**src/rtl/pc_control.sv**
```systemverilog
// Program counter and branch resolution: evaluates B/BR conditions against the
// ALU flags, computes the next PC and owns the RUN/HALTED machine for HLT.
module pc_control #(
  parameter logic [15:0] RESET_PC = 16'h0000,
  parameter int          IMM_W    = 9
) (
  input  logic             clk,
  input  logic             rst,
  input  logic [3:0]       opcode,
  input  logic [2:0]       cond,
  input  logic [IMM_W-1:0] imm,
  input  logic [15:0]      reg_target,
  input  logic             N_Flag,
  input  logic             Z_Flag,
  input  logic             V_Flag,
  input  logic             stall,
  output logic [15:0]      pc_out,
  output logic [15:0]      pc_plus2,
  output logic             taken,
  output logic             flush,
  output logic             halt
);

  typedef enum logic {
    RUN    = 1'b0,
    HALTED = 1'b1
  } state_t;

  localparam logic [3:0] OP_B   = 4'b1100;
  localparam logic [3:0] OP_BR  = 4'b1101;
  localparam logic [3:0] OP_HLT = 4'b1111;

  state_t      state, next_state;
  logic [15:0] pc, next_pc;
  logic        cond_true;
  logic [15:0] offset;
  logic        is_branch;

  // Word offset: sign-extend to 16 bits, then scale to bytes.
  assign offset    = {{(16-IMM_W){imm[IMM_W-1]}}, imm} << 1;
  assign is_branch = (opcode == OP_B) || (opcode == OP_BR);
  assign pc_out    = pc;
  assign pc_plus2  = pc + 16'd2;
  assign halt      = (state == HALTED);

  always_comb begin
    // NOTE: every combinational output gets a default first so no path infers a latch.
    cond_true = 1'b0;
    case (cond)
      3'b000: cond_true = ~Z_Flag;
      3'b001: cond_true = Z_Flag;
      3'b010: cond_true = ~Z_Flag & ~N_Flag;
      3'b011: cond_true = N_Flag;
      3'b100: cond_true = Z_Flag | (~Z_Flag & ~N_Flag);
      3'b101: cond_true = N_Flag | Z_Flag;
      3'b110: cond_true = V_Flag;
      3'b111: cond_true = 1'b1;
      default: cond_true = 1'b0;
    endcase
  end

  always_comb begin
    next_state = state;
    next_pc    = pc;
    taken      = 1'b0;
    if (state == RUN && !stall) begin
      taken   = is_branch & cond_true;
      next_pc = pc_plus2;
      if (taken && opcode == OP_B)
        next_pc = pc_plus2 + offset;
      else if (taken && opcode == OP_BR)
        next_pc = reg_target;
      else if (opcode == OP_HLT) begin
        next_pc    = pc;
        next_state = HALTED;
      end
    end
  end

  always_ff @(posedge clk) begin
    // NOTE: clocked state uses non-blocking assignments so all registers update together.
    if (rst) begin
      state <= RUN;
      pc    <= RESET_PC;
      flush <= 1'b0;
    end else begin
      state <= next_state;
      pc    <= next_pc;
      flush <= taken;
    end
  end

endmodule

```
**config.mk**
```make
export PLATFORM = asap7
export DESIGN_NAME = pc_control
export DESIGN_NICKNAME = d
export VERILOG_FILES = /design/src/rtl/pc_control.sv
export SDC_FILE = /design/constraint.sdc
export NUM_CORES = 1
export LEC_CHECK = 0
export BUFFER_PORTS_ARGS = -buffer_cell BUFx4_ASAP7_75t_R
export CORE_MARGIN = 2.5
export CORE_UTILIZATION = 40
export CORNER = BC
export DETAILED_ROUTE_END_ITERATION = 8
export MAX_ROUTING_LAYER = M5
export PLACE_DENSITY_LB_ADDON = 0.15
export SYNTH_ARGS = -nofsm -noshare
export SYNTH_HDL_FRONTEND = slang
export SYNTH_SLANG_ARGS = --single-unit
```
**constraint.sdc**
```tcl
# times in ps, capacitances in fF
create_clock -name clk -period 400 [get_ports clk]
set_input_delay 60 -clock clk [delete_from_list [all_inputs] [get_ports clk]]
set_output_delay 60 -clock clk [all_outputs]
set_load 2 [all_outputs]
```
==> results_dict.tcl, run 1 <==
set metrics [dict create \
    crit-reg2reg-launch "pc_out[1]" \
    postCtsHoldBufs 0 \
    seq_area_frac_synth_pct 13.6 \
    cp-start-kind "flop" \
    gr-total-overflow 0 \
    placed_area_um2 45.9 \
    syn_to_final_growth_pct 19.5 \
    nets 434 \
    route.detailed.drc 0 \
    synth_area_um2 38.6 \
    cap_violations 0 \
    grt_use_total_pct 7.08 \
    grt_max_degree 21 \
    dieArea_um2 220 \
    antennaDiodeCount 0 \
    cellPowerDensity_nw_per_um2 6090 \
    slew_violations 0 \
    worst-setup-path-type "flop to output port" \
    cts_buffer_depth 2 \
    rsz0062_at_grt "false" \
    period_share_pct 87.5 \
    cpPeakStageDelay_ps 63 \
    finalSetupTns_ps 0 \
    initialDrtViolationCount 86 \
    grt_pass1_wl_um 1600 \
    fmax_mhz 2860 \
    drive_gt1_share_pct 42.9 \
    cts_root_buf "BUFx2" \
    path_cells "OR4x1, OR4x1, OR3x2, OR2x2, XNOR2x1, BUFx4" \
    coreArea_um2 92.4 \
    required_ps 340 \
    path_buf_inv 1 \
    cts_tree "done" \
    avgSynthCellArea_um2 0.113 \
    critPathMostFrequentCell "OR4x1" \
    dr.pass1.iters 3 \
    min_path_type "primary input to flop" \
    finClkSkew_ps 2.64 \
    syn-instance-count 342 \
    min_to "pc_out[0]" \
    post-route-min-period_ps 350 \
    critPathTopFamily "simple AND/OR/NAND/NOR gates" \
    hold_depth 2 \
    final_common_cell "BUFx4" \
    cts_setup_buffers 0 \
    max_slew_margin_pct 61.3 \
    ys_seq_elements 18 \
    ant_nets 0 \
    reg2reg_to "pc_out[14]" \
    r2r_slack_ps 62 \
    fin_area_um2 46.1 \
    ys_types 45 \
    gp_congestion 0.640 \
    setup_viol 0 \
    hold_ws_ps 49.1 \
    place.port_buffers 72 \
    cp_max_fo 10 \
    finalPower_uw 281 \
    std_cell_rows 35 \
    yosys_warnings 1 \
    die_height_um 14.8 \
    vdd.ir_drop.worst_uv 1540 \
    clk_pin_slew_worst_paths_ps 24 \
    clock_latency_ps 35 \
    hold_viol_final 0 \
    r2r_cells 11 \
    start_util_pct 41.8 \
    power.leakage_uw 0.0307 \
    routed_wirelength_um 1030 \
    grt_pass1_vias 3065 \
    pin_count 73 \
    worst_pin_slew_ps 124 \
    via_count 3294 \
    worstPathArrival_ps 290 \
    viasPerCell 7.13 \
    final_cell_mix "BUFx4, INVx1, NAND2x1, AND3x1" \
    synth_nets 382 \
    end_kind "output port" \
    detailed_place_hpwl_um 831 \
    final_util_pct 50.0 \
    cts-resized-gates 0 \
    wl_per_cell_um 2.22 \
    min_from "reg_target[0]" \
    cp_slowest_cell "DFFHQNx1" \
    numCtsBuffers 3 \
    cts.sinks 18 \
    cp-startpoint "pc_out[1]" \
    die_w_um 14.8 \
    run_status "finished clean" \
    cts-htree-levels 1 \
]
==> worst max path at each step <==
stage	to	slack (ps)	cells past startpoint
final	pc_plus2[14]	50	6
after global routing	pc_plus2[14]	42	6
after CTS	pc_plus2[14]	51	6
after detailed placement	pc_out[14]	62	11
after global placement	pc_out[14]	69	11
after floorplan	pc_out[14]	67	13
==> where the power goes <==
group | total, uW | switching [uW] | internal [uW] | leakage, uW
clock | 33.7 | 23.4 | 10.3 | 0.000130
combinational | 162 | 72.7 | 89.0 | 0.0276
sequential | 85.7 | 11.5 | 74.2 | 0.00291
==> kinds of logic after synthesis <==
group	synth area share, %
and+or+nand+nor	34.1
adders and majority gates	1.40
DFF	13.6
AOI/OAI and AO/OA	28.3
xor gates and xnor gates	11.8
buffers and inverters	10.9
==> synthesized netlist by cell type <==
cell	n	area share, %
OR4x1	5	1.3
AO21x1	12	2.7
BUFx2	22	4.2
XNOR2x1	4	1.8
AO221x2	1	0.42
AND2x2	17	3.9
BUFx4f	1	0.30
BUFx4	1	0.26
NOR2x1	8	1.8
NOR3x1	2	0.83
AO32x1	4	1.2
AO31x2	1	0.60
AOI22x1	1	0.38
AND3x1	27	6.1
NAND2x1	27	6.1
AND5x1	5	1.5
OAI21x1	11	3.3
FAx1	2	1.1
OA211x2	17	5.1
NAND3x1	6	2.5
AOI221x1	1	0.53
OR4x2	1	0.30
AOI211x1	2	0.91
BUFx6f	3	1.1
OR3x2	1	0.26
INVx2	1	0.15
INVx1	37	4.2
AO22x1	4	1.4
MAJx2	1	0.34
OA222x2	1	0.45
OR3x1	20	4.5
DFFHQNx1	18	14
XNOR2x2	20	8.3
AO221x1	8	3.0
OAI22x1	1	0.38
AOI21x1	10	3.0
OA21x2	11	2.9
OR5x1	5	1.5
AO211x2	2	1.2
NOR3x2	1	0.76
OA22x2	2	0.76
BUFx3	3	0.68
OR2x2	7	1.6
XOR2x2	4	1.7
AND4x1	4	1.1
==> layer usage <==
layer | vias to the layer above | wire [um] | track usage (%)
M3 | 183 | 446 | 9.99
M4 | 35 | 148 | 3.71
M5 | 0 | 36 | 1.28
M7 | - | 0 | -
M2 | 1772 | 394 | 11.7
M1 | 1304 | - | -
M6 | 0 | 0 | -
==> worst reg2reg max path, stage by stage (launching register included) <==
cell	delay (ps)
DFFHQNx1	65
XOR2x2	34
INVx1	15
FAx1	29
FAx1	32
INVx1	13
AO32x1	27
OA222x2	23
OA211x2	31
OAI21x1	17
AND5x1	31
AO221x2	17
==> state kept, by name, indices dropped and copies added (netlist names) <==
| name | count |
|---|---|
| pc_out | 16 |
| halt | 1 |
| flush | 1 |
==> layout make-up <==
class / instances / area (um^2)
Tap cell: 70 / 2.04
Inverter: 38 / 1.68
Fill cell: 507 / 46.2
Timing Repair Buffer: 77 / 7.79
Multi-Input combinational cell: 256 / 29.2
Clock buffer: 3 / 0.219
Sequential cell: 18 / 5.25
==> through the flow <==
step / setup slack [ps] / instances
2_1_floorplan: 67.4 / 342
3_3_place_gp: 69.0 / 459
3_5_place_dp: 62.1 / 459
4_1_cts: 50.6 / 462
5_1_grt: 41.9 / 462
6_report: 50.1 / 462
Power figures use the tool's default switching activity.
==> run 2: changes to the inputs <==
--- a/config.mk
+++ b/config.mk
@@ -10,7 +10,6 @@
 export CORE_UTILIZATION = 40
 export CORNER = BC
 export DETAILED_ROUTE_END_ITERATION = 8
-export MAX_ROUTING_LAYER = M5
 export PLACE_DENSITY_LB_ADDON = 0.15
 export SYNTH_ARGS = -nofsm -noshare
 export SYNTH_HDL_FRONTEND = slang
==> results_dict.tcl, run 2 (synthesis results as in run 1) <==
set metrics [dict create \
    cp_max_fo 8 \
    gr-total-overflow 0 \
    p_comb_share_pct 55.9 \
    die_height_um 14.8 \
    m2_length_um 415 \
    via_count 3283 \
    multi_input_area_um2 29.2 \
    grt_max_degree 21 \
    instances_no_fill 463 \
    postCtsHoldBufs 0 \
    clock_latency_ps 35 \
    min_path_type "primary input to flop" \
    antennaDiodeCount 0 \
    p_sw_share_pct 37.9 \
    final_cell_mix "BUFx4, INVx1, NAND2x1, AND3x1" \
    detailed_place_hpwl_um 823 \
    place.port_buffers 72 \
    cap_violations 0 \
    pwr-share-seq_pct 29.7 \
    reg2reg_to "pc_out[14]" \
    end_kind "output port" \
    routed_wirelength_um 1020 \
    setup_viol 0 \
    period_share_pct 87.0 \
    coreArea_um2 92.4 \
    top_layer_used "M5" \
    cts_setup_buffers 0 \
    max_slew_margin_pct 61.6 \
    pin_count 73 \
    cts-resized-gates 0 \
    gp_congestion 0.567 \
    clk_pin_slew_worst_paths_ps 28 \
    syn_to_final_growth_pct 19.8 \
    grt_pass1_vias 3083 \
    dr_wl_m3_um 424 \
    hold_depth 2 \
    ant_nets 0 \
    dr.pass1.iters 4 \
    required_ps 340 \
    initialDrtViolationCount 76 \
    start_util_pct 41.8 \
    route.detailed.drc 0 \
    final_util_pct 50.1 \
    numCtsBuffers 3 \
    viasPerCell 7.09 \
    cts-htree-levels 1 \
    p_int_uw 179 \
    cp-start-kind "flop" \
    r2r_slack_ps 60 \
    regArea_um2 5.25 \
    cts_buffer_depth 2 \
    placed_area_um2 45.9 \
    vdd.ir_drop.worst_uv 1860 \
    nets 434 \
    place_inst 459 \
    run_status "finished clean" \
    worstPathArrival_ps 288 \
    worst-setup-path-type "flop to output port" \
    rsz0062_at_grt "false" \
    largest_reg_flops 16 \
    finClkSkew_ps 3.10 \
    min_from "reg_target[0]" \
    fin_area_um2 46.3 \
    grt_pass1_wl_um 1600 \
    slew_violations 0 \
    grt_use_total_pct 5.44 \
    fmax_mhz 2870 \
    crit-reg2reg-launch "pc_out[1]" \
    hold_viol_final 0 \
    drive_gt1_share_pct 43.0 \
    finalSetupTns_ps 0 \
    std_cell_rows 35 \
    dieArea_um2 220 \
    min_to "pc_out[0]" \
    post-route-min-period_ps 348 \
    power.leakage_uw 0.0308 \
    r2r_cells 11 \
    switchingPower_uw 110 \
    dr_wl_m4_um 137 \
    die_w_um 14.8 \
    cts_root_buf "BUFx2" \
    cts.sinks 18 \
    final_common_cell "BUFx4" \
    wl_per_cell_um 2.21 \
    pwr-share-clk_pct 14.4 \
    cts_tree "done" \
    worst_pin_slew_ps 123 \
    cellPowerDensity_nw_per_um2 6250 \
    n_fill_cell 539 \
]
==> run 2: cell types whose count changed in the layout (fill, tap and decap cells not counted) <==
cell / change
BUFx4f: +1
==> run 2: power groups by stage <==
stage               Sequential [uW]  Clock (uW)  Combinational [uW]
CTS                            85.7        41.5                 163
floorplan                      80.7           0                 130
detailed placement             88.3           0                 162
finish                         85.8        41.7                 162
global placement               88.2           0                 162
global route                   86.5        44.0                 169
==> run 2: routing by layer <==
metal,global-route usage (%),vias up
M5,1.69,0
M7,0,-
M4,3.72,34
M6,0,0
M3,9.41,167
M1,-,1306
M2,11.9,1776
==> run 2: cell type report <==
class | count | area share [%]
Clock buffer | 4 | 0.725
Inverter | 38 | 3.62
Multi-Input combinational cell | 256 | 63.1
Sequential cell | 18 | 11.3
Tap cell | 70 | 4.41
Timing Repair Buffer | 77 | 16.8
==> run 2: worst max path at each step <==
stage,start,to,slack [ps],cells past startpoint
after floorplan,pc_out[1],pc_out[14],67,13
after global placement,pc_out[1],pc_out[14],69,11
after detailed placement,pc_out[1],pc_out[14],62,11
after CTS,pc_out[5],pc_plus2[14],53,6
after global routing,pc_out[5],pc_plus2[14],44,6
final,pc_out[5],pc_plus2[14],52,6
==> run 2: stage by stage <==
| stage | hold WS, ps | power, uW | setup slack, ps |
|---|---|---|---|
| 2_1_floorplan | 59.9 | 211 | 67.4 |
| 3_3_place_gp | 56.9 | 250 | 69.5 |
| 3_5_place_dp | 55.3 | 251 | 62.0 |
| 4_1_cts | 47.8 | 290 | 53.2 |
| 5_1_grt | 46.9 | 300 | 44.5 |
| 6_report | 46.9 | 289 | 52.0 |
==> run 2: worst max-delay path: stages, from the launching register on <==
cell and delay (ps):
DFFHQNx1 58, OR4x2 47, OR4x1 50, OR3x2 35, OR2x2 20, XNOR2x1 18
BUFx4 22
